## src/rtl/rgb_pixel_collector.sv

```systemverilog
// Assembles R,G,B beats from denoise into packed pixel words.
// Buffers words in a small FIFO; drops on overflow and keeps sticky error flags.
module rgb_pixel_collector #(
    parameter int COLOR_DEPTH = 8,
    parameter int FIFO_DEPTH  = 4,
    parameter int CNT_W       = 16
) (
    input  logic                     clk,
    input  logic                     rst_n,
    input  logic [COLOR_DEPTH-1:0]   pixel_in,
    input  logic                     valid_in,
    input  logic [1:0]               color_in,
    input  logic                     last_col_in,
    input  logic                     last_pic_in,
    output logic [3*COLOR_DEPTH-1:0] rgb_data,
    output logic                     rgb_valid,
    input  logic                     rgb_ready,
    output logic                     rgb_last_col,
    output logic                     rgb_last_pic,
    output logic                     seq_err,
    output logic                     ovf_err,
    input  logic                     err_clr,
    output logic [CNT_W-1:0]         pix_cnt
);

    localparam int AW = $clog2(FIFO_DEPTH);
    localparam int DW = 3 * COLOR_DEPTH;

    localparam logic [1:0] RED   = 2'd0;
    localparam logic [1:0] GREEN = 2'd1;
    localparam logic [1:0] BLUE  = 2'd2;

    typedef enum logic [1:0] {
        WAIT_R,
        WAIT_G,
        WAIT_B
    } state_t;

    state_t                 state;
    logic [COLOR_DEPTH-1:0] r_q;
    logic [COLOR_DEPTH-1:0] g_q;

    logic [DW-1:0]          mem_data [FIFO_DEPTH];
    logic [FIFO_DEPTH-1:0]  mem_col;
    logic [FIFO_DEPTH-1:0]  mem_pic;
    logic [AW:0]            wr_ptr;
    logic [AW:0]            rd_ptr;
    logic [AW-1:0]          wr_idx;
    logic [AW-1:0]          rd_idx;

    logic full;
    logic empty;
    logic pop;
    logic blue_done;
    logic push_ok;
    logic seq_set;

    assign wr_idx    = wr_ptr[AW-1:0];
    assign rd_idx    = rd_ptr[AW-1:0];
    assign empty     = (wr_ptr == rd_ptr);
    assign full      = (wr_ptr[AW] != rd_ptr[AW]) && (wr_idx == rd_idx);
    assign pop       = !empty && rgb_ready;
    assign blue_done = valid_in && (state == WAIT_B) && (color_in == BLUE);
    // A full FIFO still takes the word when the head leaves in the same cycle
    assign push_ok   = blue_done && (!full || pop);

    assign rgb_valid    = !empty;
    assign rgb_data     = mem_data[rd_idx];
    assign rgb_last_col = mem_col[rd_idx];
    assign rgb_last_pic = mem_pic[rd_idx];

    always_comb begin
        seq_set = 1'b0;
        if (valid_in) begin
            case (state)
                WAIT_R:  seq_set = (color_in != RED);
                WAIT_G:  seq_set = (color_in != GREEN);
                WAIT_B:  seq_set = (color_in != BLUE);
                default: seq_set = 1'b0;
            endcase
        end
    end

    always_ff @(posedge clk or negedge rst_n) begin
        if (!rst_n) begin
            state <= WAIT_R;
            r_q   <= '0;
            g_q   <= '0;
        end else if (valid_in) begin
            case (state)
                WAIT_R: begin
                    if (color_in == RED) begin
                        r_q   <= pixel_in;
                        state <= WAIT_G;
                    end
                end
                WAIT_G, WAIT_B: begin
                    // A stray RED restarts the pixel rather than discarding it
                    if (color_in == RED) begin
                        r_q   <= pixel_in;
                        state <= WAIT_G;
                    end else if (state == WAIT_G && color_in == GREEN) begin
                        g_q   <= pixel_in;
                        state <= WAIT_B;
                    end else begin
                        state <= WAIT_R;
                    end
                end
                default: state <= WAIT_R;
            endcase
        end
    end

    always_ff @(posedge clk or negedge rst_n) begin
        if (!rst_n) begin
            seq_err <= 1'b0;
            ovf_err <= 1'b0;
        end else begin
            seq_err <= seq_set | (seq_err & ~err_clr);
            ovf_err <= (blue_done & ~push_ok) | (ovf_err & ~err_clr);
        end
    end

    always_ff @(posedge clk or negedge rst_n) begin
        if (!rst_n) begin
            for (int i = 0; i < FIFO_DEPTH; i++) begin
                mem_data[i] <= '0;
            end
            mem_col <= '0;
            mem_pic <= '0;
            wr_ptr  <= '0;
            rd_ptr  <= '0;
            pix_cnt <= '0;
        end else begin
            if (push_ok) begin
                mem_data[wr_idx] <= {r_q, g_q, pixel_in};
                mem_col[wr_idx]  <= last_col_in;
                mem_pic[wr_idx]  <= last_pic_in;
                wr_ptr           <= wr_ptr + 1'b1;
                pix_cnt          <= last_pic_in ? '0 : pix_cnt + 1'b1;
            end
            if (pop) begin
                rd_ptr <= rd_ptr + 1'b1;
            end
        end
    end

endmodule

```

## config.mk

```make
export PLATFORM = asap7
export DESIGN_NAME = rgb_pixel_collector
export DESIGN_NICKNAME = d
export VERILOG_FILES = /design/src/rtl/rgb_pixel_collector.sv
export SDC_FILE = /design/constraint.sdc
export NUM_CORES = 1
export LEC_CHECK = 0
export BUFFER_PORTS_ARGS = -buffer_cell BUFx4_ASAP7_75t_R
export CORE_AREA = 1.5 1.5 15.2 15.4
export CORNER = TC
export CTS_CLUSTER_SIZE = 28
export DETAILED_ROUTE_END_ITERATION = 7
export DIE_AREA = 0 0 16.7 16.9
export GPL_TIMING_DRIVEN = 0
export PLACE_DENSITY = 0.81
export SETUP_SLACK_MARGIN = 5.0
export SLEW_MARGIN = 20
export SYNTH_ARGS = -nofsm -noshare
export SYNTH_HDL_FRONTEND = slang
export SYNTH_SLANG_ARGS = --single-unit
```

## constraint.sdc

```tcl
# times in ps, capacitances in fF
create_clock -name clk -period 660 [get_ports clk]
set_input_delay 33 -clock clk [delete_from_list [all_inputs] [get_ports clk]]
set_output_delay 33 -clock clk [all_outputs]
set_load 0.5 [all_outputs]
```

==> reports/metrics.yaml, run 1 <==
status:
  outcome: "finished, final reports clean"
power_and_ir_drop:
  p_leak_uw: 0.1146
  internal-power_uw: 629.0
  ir_drop_uv: 2308
  seqPwrFrac: 0.324
  swShare: 0.3143
  power_frac_clock: 0.273
  power_uw: 917.4
  switchingPower_uw: 288.3
  comb_power_share: 0.403
  power_density_mw_per_mm2: 6823
routing:
  wl_per_cell_um: 2.033
  wl_um: 2218
  avgViaCountPerCell: 6.918
  via_count: 7548
  dr.first_iter.drc_count: 147
  drc: 0
  drtPass1Iterations: 4
  antenna_left: 0
floorplanning:
  initial_core_util: 0.5897
  die_h_um: 16.90
  die_width_um: 16.70
  io_pins: 62
  rows: 51
  core_area_um2: 188.1
  design.die.area_um2: 282.2
layout:
  seqCellArea_um2: 55.35
  final_net_count: 994
  final_cell_mix: "DFFASRHQNx1 (146), TIEHIx1 (146), AND2x2 (78)"
  diodes: 0
  drive_gt1_frac: 0.3782
  nFillCells: 986
  multi_input_area_um2: 47.91
  area_growth_pct: 21.20
sta:
  drv_slew: 0
  tightestPinTransition_ps: 167.7
  fmax_ghz: 2.516
  final-hold-violation-count: 0
  finClkSkew_ps: 5.340
  fin_tns_setup_ps: 0
  slew_headroom: 0.4761
  setup_viol: 0
  final.period_utilization: 0.6023
  rsz0062_at_grt: "false"
  fin_crit_ps: 397.5
synth:
  syn-cell-area_um2: 110.9
  synth_top_flop_cell: "DFFASRHQNx1"
  avgSynthCellArea_um2: 0.1530
  synth_top_area_cell: "DFFASRHQNx1"
  ys_warn_count: 1
  async_flop_share: 1.000
  synth.distinct_cells: 34
  netlist_instances: 725
  synth_top_area_share: 0.4989
  seq_area_frac_synth: 0.4989
  synth_area_leaders: "DFFASRHQNx1 (50%), AOI21x1 (7.3%), AND2x2 (6.2%)"
  ys_ff_latch: 146
critical_path:
  endpoint_kind: "primary output"
  arrival_ps: 364
  crit_required_ps: 627
  worstSetupPathType: "reg2out"
  setup.worst_path.start_class: "flip-flop"
  cp_max_fo: 10
global_route:
  overflow: 0
  track_usage: 0.09767
  first_global_vias: 6872
  grt_pass1_wl_um: 3534
  grt_max_degree: 58
cts:
  numCtsBuffers: 17
  cts_root_buf: "BUFx4"
  htreeDepth: 4
  cts.sinks: 146
  clk_latency_ps: 84
  cts_setup_buffers: 0
  cts.clk_slew.worst_paths_ps: 15
  cts_tree: "built"
  clockBufferDepth: 2
placed_design:
  dp_hpwl_um: 1558
  gp_congestion: 0.5562
  io_buffers: 61
worst_hold_path:
  hold_class: "in2reg"
flow_run:
  maxCapViolations: 0
[power groups by stage]
stage | Combinational, uW | Clock, uW | Sequential (uW)
after floorplan | 258 | 0 | 298
after global placement | 363 | 0 | 302
after detailed placement | 367 | 0 | 302
after CTS | 371 | 252 | 297
after global routing | 388 | 259 | 299
final | 370 | 251 | 297
[state kept, by name, summed over array words and instances (netlist names), 2 cells and up]
signal    count
pix_cnt      16
mem_col       4
r_q           8
mem_data     96
g_q           8
state         2
rd_ptr        3
mem_pic       4
wr_ptr        3
[cells by family after synthesis]
family                 count (synthesis)  share of synthesized area
XOR/XNOR                              12                    0.01735
AO/OA/AOI/OAI                        231                     0.2258
flip-flops                           146                     0.4989
AND/OR/NAND/NOR                      230                     0.1887
other                                  1                  0.0003943
buffers and inverters                105                    0.06887
[final cells by class]
class,count,area share
Clock buffer,29,0.03806
Buffer,52,0.03958
Inverter,53,0.01724
Multi-Input combinational cell,473,0.3563
Timing Repair Buffer,88,0.06647
Clock inverter,2,0.001084
Tie cell,146,0.04750
Sequential cell,146,0.4116
Tap cell,102,0.02212
[per-stage QoR]
step                cells  setup WS, ps  hold WS [ps]  area, um^2  utilization
floorplan             870         361.0         11.84       117.3            -
detailed placement   1035         336.0         45.25       127.4       0.6771
finish               1091         262.5         3.807       134.5       0.7147
CTS                  1087         262.0        0.6763       134.2       0.7132
global placement     1033         338.3         56.34       126.5       0.6723
global route         1091         249.5        0.5628       134.5       0.7147
[worst paths after layout]
kind / slack, ps / startpoint / endpoint / depth (start not counted)
worst max-delay path: 263 / rd_ptr[1]$_DFFE_PN0P_ / rgb_data[23] / 6
worst min-delay path: 4 / valid_in / state[0]$_DFFE_PN0P_ / 4
worst max register to register: 329 / rd_ptr[0]$_DFFE_PN0P_ / mem_data[94]$_DFFE_PN0P_ / 8
worst min register to register: 56 / mem_data[37]$_DFFE_PN0P_ / mem_data[37]$_DFFE_PN0P_ / 1
max in group asynchronous: 556 / rst_n / mem_data[54]$_DFFE_PN0P_ / 6
min in group asynchronous: 14 / rst_n / mem_data[44]$_DFFE_PN0P_ / 5
[cell usage after synthesis (8+ instances only)]
cell	instances
AND2x2	78
AO21x1	42
AO21x2	30
AOI21x1	69
DFFASRHQNx1	146
NAND2x1	46
XNOR2x2	8
BUFx6f	13
OAI21x1	34
BUFx3	9
BUFx2	23
OR3x1	14
OR2x2	26
OA211x2	28
NOR2x1	39
OA21x2	23
INVx1	53
[critical path, stage by stage (launching register included)]
cell and delay (ps):
DFFASRHQNx1 59, BUFx4f 31, INVx1 52, BUFx2 64
OAI21x1 18, AO21x1 26, BUFx4 27
[per-layer routing]
layer / global-route usage / wire (um) / up-vias
M7: 0 / 0 / -
M6: 0 / 0 / 0
M5: 0.01911 / 41 / 0
M4: 0.02751 / 246 / 62
M3: 0.1996 / 1127 / 532
M2: 0.2310 / 802 / 4191
M1: - / - / 2763
[what timing repair did]
item                      CTS  global route
hold buffers               21             4
hold endpoints to repair  100             8
resized for setup           0             0
(Power assumes the default switching activity.)
==> inputs of run 2 (changes only) <==
--- a/config.mk
+++ b/config.mk
@@ -6,13 +6,13 @@
 export NUM_CORES = 1
 export LEC_CHECK = 0
 export BUFFER_PORTS_ARGS = -buffer_cell BUFx4_ASAP7_75t_R
-export CORE_AREA = 1.5 1.5 15.2 15.4
+export CORE_AREA = 1.5 1.5 15.9 16.1
 export CORNER = TC
 export CTS_CLUSTER_SIZE = 28
 export DETAILED_ROUTE_END_ITERATION = 7
-export DIE_AREA = 0 0 16.7 16.9
+export DIE_AREA = 0 0 17.4 17.6
 export GPL_TIMING_DRIVEN = 0
-export PLACE_DENSITY = 0.81
+export PLACE_DENSITY = 0.77
 export SETUP_SLACK_MARGIN = 5.0
 export SLEW_MARGIN = 20
 export SYNTH_ARGS = -nofsm -noshare
==> constraint.sdc (replaced) <==
# times in ps, capacitances in fF
create_clock -name clk -period 320 [get_ports clk]
set_input_delay 16 -clock clk [delete_from_list [all_inputs] [get_ports clk]]
set_output_delay 16 -clock clk [all_outputs]
set_load 0.5 [all_outputs]
==> run 2 against run 1 <==
The run now ends with hold timing, setup timing unresolved; combinational power is 130% higher; utilization is 3.9 points lower; non-clock buffer count is 25 higher; total power is 120% higher; largest cell class unchanged.
==> reports/metrics.yaml, run 2 (same netlist as run 1, synthesis figures left out) <==
floorplanning:
  design.die.area_um2: 306.2  # +8.5%
  initial_core_util: 0.5397  # -0.04999
  core_area_um2: 205.5  # +9.3%
  io_pins: 62  # unchanged
  rows: 53  # +3.9%
  die_h_um: 17.60  # +4.1%
  die_width_um: 17.40  # +4.2%
sta:
  drv_slew: 0  # unchanged
  final-hold-violation-count: 2  # +2
  setup_viol: 95  # +95
  slew_headroom: 0.3377  # -0.1384
  setup_ws_ps: -10.50  # -273.0 ps
  rsz0062_at_grt: "true"
  final.period_utilization: 1.033
  holdWs_ps: -1.095  # -4.902 ps
  tightestPinTransition_ps: 211.9  # +44.27 ps
  finClkSkew_ps: 5.089  # -0.2509 ps
  fin_crit_ps: 330.5
  fmax_ghz: 3.026
layout:
  regMostFlops: "mem_data"
  final_net_count: 1019  # +2.5%
  final_cell_mix: "DFFASRHQNx1 (146), TIEHIx1 (146), AOI21x1 (69)"
  diodes: 0  # unchanged
  largestRegisters: "mem_data: 96 flops, pix_cnt: 16 flops"
  multi_input_area_um2: 48.51  # +1.2%
  largest_reg_flops: 96  # unchanged
  nFillCells: 1032  # +4.7%
  drive_gt1_frac: 0.3964  # +0.01829
  final_area_um2: 138.9  # +3.3%
  final_util: 0.6756  # -0.03916
  area_growth_pct: 25.17
  seqCellArea_um2: 55.35  # unchanged
global_route:
  grt_max_degree: 58  # unchanged
  grt_pass1_wl_um: 3625  # +2.6%
  first_global_vias: 6931  # +0.86%
  track_usage: 0.09306  # -0.004610
  grtUsagem3: 0.1883  # -0.01121
  grt_busiest_layer: "M2"
  use_m2: 0.2199  # -0.01108
  grt_use_m4: 0.02522  # -0.002284
  overflow: 0  # unchanged
critical_path:
  worstSetupPathType: "reg2reg"
  crit_end: "mem_data[74]$_DFFE_PN0P_"
  crit_required_ps: 384  # -243 ps
  arrival_ps: 395  # +30 ps
  cp_max_fo: 10  # unchanged
  setup.worst_path.start_class: "flip-flop"
  r2r-start: "rd_ptr[1]$_DFFE_PN0P_"
  endpoint_kind: "flip-flop"
  reg2regPathDepth: 8  # unchanged
  reg2reg_to: "mem_data[74]$_DFFE_PN0P_"
  startpoint: "rd_ptr[1]$_DFFE_PN0P_"
  ff2ff_setup_slack_ps: -11  # -340 ps
status:
  violations: "hold timing, setup timing"
  outcome: "finished with violations"
cts:
  cts.sinks: 146  # unchanged
  cts_tree: "built"
  htreeDepth: 4  # unchanged
  numCtsBuffers: 17  # unchanged
  clockBufferDepth: 2  # unchanged
  cts_root_buf: "BUFx4"
  clk_latency_ps: 83  # about the same
  cts.clk_slew.worst_paths_ps: 16  # +2 ps
worst_hold_path:
  hold_class: "in2async"
routing:
  via_count: 7661  # +1.5%
  drc: 0  # unchanged
  wl_um: 2320  # +4.6%
  antenna_left: 0  # unchanged
  drtPass1Iterations: 4  # unchanged
  dr.first_iter.drc_count: 194  # +32%
  wl_per_cell_um: 2.071  # +1.9%
  avgViaCountPerCell: 6.840  # -1.1%
power_and_ir_drop:
  p_leak_uw: 0.1226  # +7.0%
  power_density_mw_per_mm2: 14280  # +110%
  ir_drop_uv: 4608  # +100%
  power_uw: 1983  # +120%
placed_design:
  place_area_um2: 127.5  # about the same
  io_buffers: 61  # unchanged
  dp_hpwl_um: 1604  # +3.0%
  gp_congestion: 0.5335  # -4.1%
flow_run:
  maxCapViolations: 0  # unchanged
==> run 2: per-stage QoR <==
stage / cells / TNS, ps / worst slack, ps / hold WS (ps)
final: 1120 / -477.1 / -10.50 / -1.095
after CTS: 1114 / -160.0 / -5.203 / 0.07289
after global placement: 1037 / -1.714 / -1.396 / 39.82
after detailed placement: 1039 / -31.82 / -3.616 / 34.27
after floorplan: 870 / 0 / 21.03 / -5.163
after global routing: 1120 / -1071 / -15.01 / 1.113
==> run 2: worst min-delay path by stage <==
stage / start / end / slack (ps) / depth (start not counted)
after floorplan: rst_n / g_q[0]$_DFFE_PN0P_ / -5 / 0
after global placement: valid_in / state[1]$_DFFE_PN0P_ / 40 / 2
after detailed placement: rst_n / mem_data[84]$_DFFE_PN0P_ / 34 / 1
after CTS: rst_n / mem_data[10]$_DFFE_PN0P_ / 0.07 / 5
after global routing: rst_n / g_q[4]$_DFFE_PN0P_ / 1 / 5
final: rst_n / mem_data[35]$_DFFE_PN0P_ / -1 / 5
==> run 2: timing repair <==
action / CTS / global route
resized for setup: 46 / 25
setup endpoints to repair: 87 / 115
hold endpoints to repair: 114 / 4
hold buffers: 37 / 2
pin swaps: 1 / 3
setup buffers: 5 / 2
cloned: 2 / 2
==> run 2: critical path, cell delays in order, from the launching register on <==
cell and delay (ps):
DFFASRHQNx1 68, BUFx3 34, XOR2x2 32, OR4x2 57
AND4x1 28, BUFx4f 27, BUFx6f 28, NOR2x1 13
AO21x2 17
==> run 2: cell type report <==
| cell class | instances | area share |
|---|---|---|
| sequential | 146 | 0.3986 |
| multi-input combinational | 473 | 0.3493 |
| timing repair buffer | 113 | 0.08148 |
| buffer | 52 | 0.04725 |
| tie | 146 | 0.04599 |
| clock buffer | 25 | 0.03444 |
| tap | 106 | 0.02226 |
| inverter | 53 | 0.01722 |
| clock inverter | 6 | 0.003465 |
==> run 2: where the power goes <==
| part | switching, uW | internal, uW |
|---|---|---|
| clock | 207 | 312 |
| combinational | 366 | 484 |
| sequential | 60.1 | 553 |
| total | 633 | 1350 |
==> run 2: layer usage <==
layer  wire length (um)  up-vias
M5                   47        0
M1                    -     2813
M4                  254       51
M3                 1189      472
M6                    0        0
M7                    0        -
M2                  828     4325
==> inputs of run 3 (changes only) <==
--- a/config.mk
+++ b/config.mk
@@ -6,13 +6,13 @@
 export NUM_CORES = 1
 export LEC_CHECK = 0
 export BUFFER_PORTS_ARGS = -buffer_cell BUFx4_ASAP7_75t_R
-export CORE_AREA = 1.5 1.5 15.9 16.1
+export CORE_AREA = 1.5 1.5 15.2 15.4
 export CORNER = TC
 export CTS_CLUSTER_SIZE = 28
 export DETAILED_ROUTE_END_ITERATION = 7
-export DIE_AREA = 0 0 17.4 17.6
+export DIE_AREA = 0 0 16.7 16.9
 export GPL_TIMING_DRIVEN = 0
-export PLACE_DENSITY = 0.77
+export PLACE_DENSITY = 0.81
 export SETUP_SLACK_MARGIN = 5.0
 export SLEW_MARGIN = 20
 export SYNTH_ARGS = -nofsm -noshare
==> constraint.sdc (replaced) <==
# times in ps, capacitances in fF
create_clock -name clk -period 340 [get_ports clk]
set_input_delay 17 -clock clk [delete_from_list [all_inputs] [get_ports clk]]
set_output_delay 17 -clock clk [all_outputs]
set_load 0.5 [all_outputs]
==> run 3 against run 2 <==
The flow now finishes without violations; sequential share of layout area rose by 0.59 points; sequential power is 5.9% lower; critical path depth is 1 higher; non-clock buffer count fell by 5; clock power shrank 6.4%; via count down 0.61%; first-iteration DRC count shrank 11%; die area down 7.8%; global-route usage is 0.64 points higher; register-to-register slack improved by 19 ps; hold slack improved by 5.2 ps; critical path type unchanged.
==> reports/metrics.yaml, run 3 (same netlist as run 1, synthesis figures left out) <==
worst_hold_path:
  hold_end: "mem_col[0]$_DFFE_PN0P_"
  worstHoldStart: "last_col_in"
  hold_class: "in2reg"
  hold_path_depth: 4
sta:
  slew_headroom: 0.4787  # +0.1410
  fin_crit_ps: 331.9  # +1.351 ps
  tightestPinTransition_ps: 166.8  # -45.10 ps
  rsz0062_at_grt: "true"
  fmax_ghz: 3.013  # -0.41%
  setup_viol: 0  # -100%
  holdWs_ps: 4.069  # +5.164 ps
  finClkSkew_ps: 5.361  # +0.2722 ps
  drv_slew: 0  # unchanged
  final-hold-violation-count: 0  # -2
  setup_ws_ps: 8.145  # +18.65 ps
  final.period_utilization: 0.9760  # -0.05678
  fin_tns_setup_ps: 0  # +477.1 ps
layout:
  area_growth_pct: 23.35
  regMostFlops: "mem_data"
  final_net_count: 1014  # -0.49%
  final_cell_mix: "DFFASRHQNx1 (146), TIEHIx1 (146), AND2x2 (78)"
  final_util: 0.7274  # +0.05187
  largest_reg_flops: 96  # unchanged
  largestRegisters: "mem_data: 96 flops, pix_cnt: 16 flops"
  drive_gt1_frac: 0.3925  # -0.003982
  diodes: 0  # unchanged
power_and_ir_drop:
  power_uw: 1835  # -7.5%
  ir_drop_uv: 4604  # about the same
  p_leak_uw: 0.1177  # -4.0%
  power_density_mw_per_mm2: 13410  # -6.1%
floorplanning:
  io_pins: 62  # unchanged
  die_h_um: 16.90  # -4.0%
  initial_core_util: 0.5897  # +0.04999
  rows: 51  # -3.8%
  design.die.area_um2: 282.2  # -7.8%
  core_area_um2: 188.1  # -8.5%
  die_width_um: 16.70  # -4.0%
critical_path:
  endpoint_kind: "flip-flop"
  cp_max_fo: 10  # unchanged
  arrival_ps: 394  # about the same
  reg2reg_to: "mem_data[19]$_DFFE_PN0P_"
  setup.worst_path.start_class: "flip-flop"
  r2r-start: "rd_ptr[1]$_DFFE_PN0P_"
  reg2regPathDepth: 9  # +1
  crit_required_ps: 402  # +18 ps
  ff2ff_setup_slack_ps: 8  # +19 ps
  worstSetupPathType: "reg2reg"
cts:
  cts_tree: "built"
  htreeDepth: 4  # unchanged
  cts.clk_slew.worst_paths_ps: 15  # about the same
  cts.sinks: 146  # unchanged
  cts_root_buf: "BUFx4"
  clk_latency_ps: 84  # about the same
  clockBufferDepth: 2  # unchanged
  numCtsBuffers: 17  # unchanged
global_route:
  overflow: 0  # unchanged
  first_global_vias: 7003  # +1.0%
  track_usage: 0.09949  # +0.006423
  grt_pass1_wl_um: 3600  # -0.69%
  grt_max_degree: 58  # unchanged
routing:
  drtPass1Iterations: 4  # unchanged
  avgViaCountPerCell: 6.853  # +0.19%
  wl_per_cell_um: 2.029  # -2.1%
  drc: 0  # unchanged
  antenna_left: 0  # unchanged
  wl_um: 2254  # -2.8%
  via_count: 7614  # -0.61%
  dr.first_iter.drc_count: 173  # -11%
placed_design:
  gp_congestion: 0.5562  # +4.3%
  dp_hpwl_um: 1558  # -2.9%
  io_buffers: 61  # unchanged
  post-place-ws_ps: 15.98  # +19.60 ps
status:
  outcome: "finished, final reports clean"
flow_run:
  maxCapViolations: 0  # unchanged
run 3: cell types whose count changed in the layout (fill, tap and decap cells not counted), moves of 6 or more:
cell,change
AND2x2,+10
BUFx4,+11
AND2x4,-10
BUFx4f,-9
BUFx6f,-6
BUFx2,+6
run 3: power breakdown:
part / total [uW] / internal (uW) / switching [uW]
registers: 577 / 521 / 56.0
logic: 772 / 441 / 331
clock network: 486 / 302 / 185
total: 1830 / 1260 / 572
run 3: per-layer routing:
layer	vias to the layer above	GRT usage	wire, um	share of wire
M1	2803	-	-	-
M2	4212	0.2345	792	0.35
M3	532	0.2041	1157	0.51
M4	65	0.02613	252	0.11
M5	2	0.02112	51	0.023
M6	0	0	0	0
M7	-	0	0	0
run 3: worst max path at each step:
stage	start	end	slack, ps	depth (start not counted)
6_report	rd_ptr[1]$_DFFE_PN0P_	mem_data[19]$_DFFE_PN0P_	8	9
5_1_grt	rd_ptr[1]$_DFFE_PN0P_	mem_data[19]$_DFFE_PN0P_	2	9
4_1_cts	rd_ptr[1]$_DFFE_PN0P_	rgb_data[4]	6	6
3_5_place_dp	rd_ptr[0]$_DFFE_PN0P_	mem_data[94]$_DFFE_PN0P_	16	8
3_3_place_gp	rd_ptr[0]$_DFFE_PN0P_	mem_data[85]$_DFFE_PN0P_	18	8
2_1_floorplan	rd_ptr[0]$_DFFE_PN0P_	mem_data[13]$_DFFE_PN0P_	41	8
run 3: through the flow:
step	std cells	instance area (um^2)
3_3_place_gp	1033	126.5
3_5_place_dp	1035	127.4
6_report	1111	136.8
5_1_grt	1111	136.8
4_1_cts	1105	135.9
2_1_floorplan	870	117.3
run 3: critical path, stage by stage, from the launching register on:
cell,delay [ps]
DFFASRHQNx1,64
BUFx6f,27
BUFx3,20
XNOR2x2,33
AND4x2,26
OR4x1,40
BUFx3,27
BUFx3,31
AND2x2,26
AOI21x1,12
run 3: what timing repair did:
item                                   4_1_cts  5_1_grt
cloned                                       0        1
resized for setup                           19       11
setup endpoints to repair                   26       21
endpoints found under the hold margin      157        1
hold buffers                                38        1
setup buffers                                1        4
run 3: cell type report:
type | instances | area [um^2]
Sequential cell | 146 | 55.35
Fill cell | 972 | 51.28
Multi-Input combinational cell | 473 | 47.91
Timing Repair Buffer | 108 | 10.48
Tie cell | 146 | 6.386
Buffer | 52 | 6.109
Clock buffer | 29 | 5.118
Tap cell | 102 | 2.974
Inverter | 53 | 2.377
Clock inverter | 2 | 0.1458
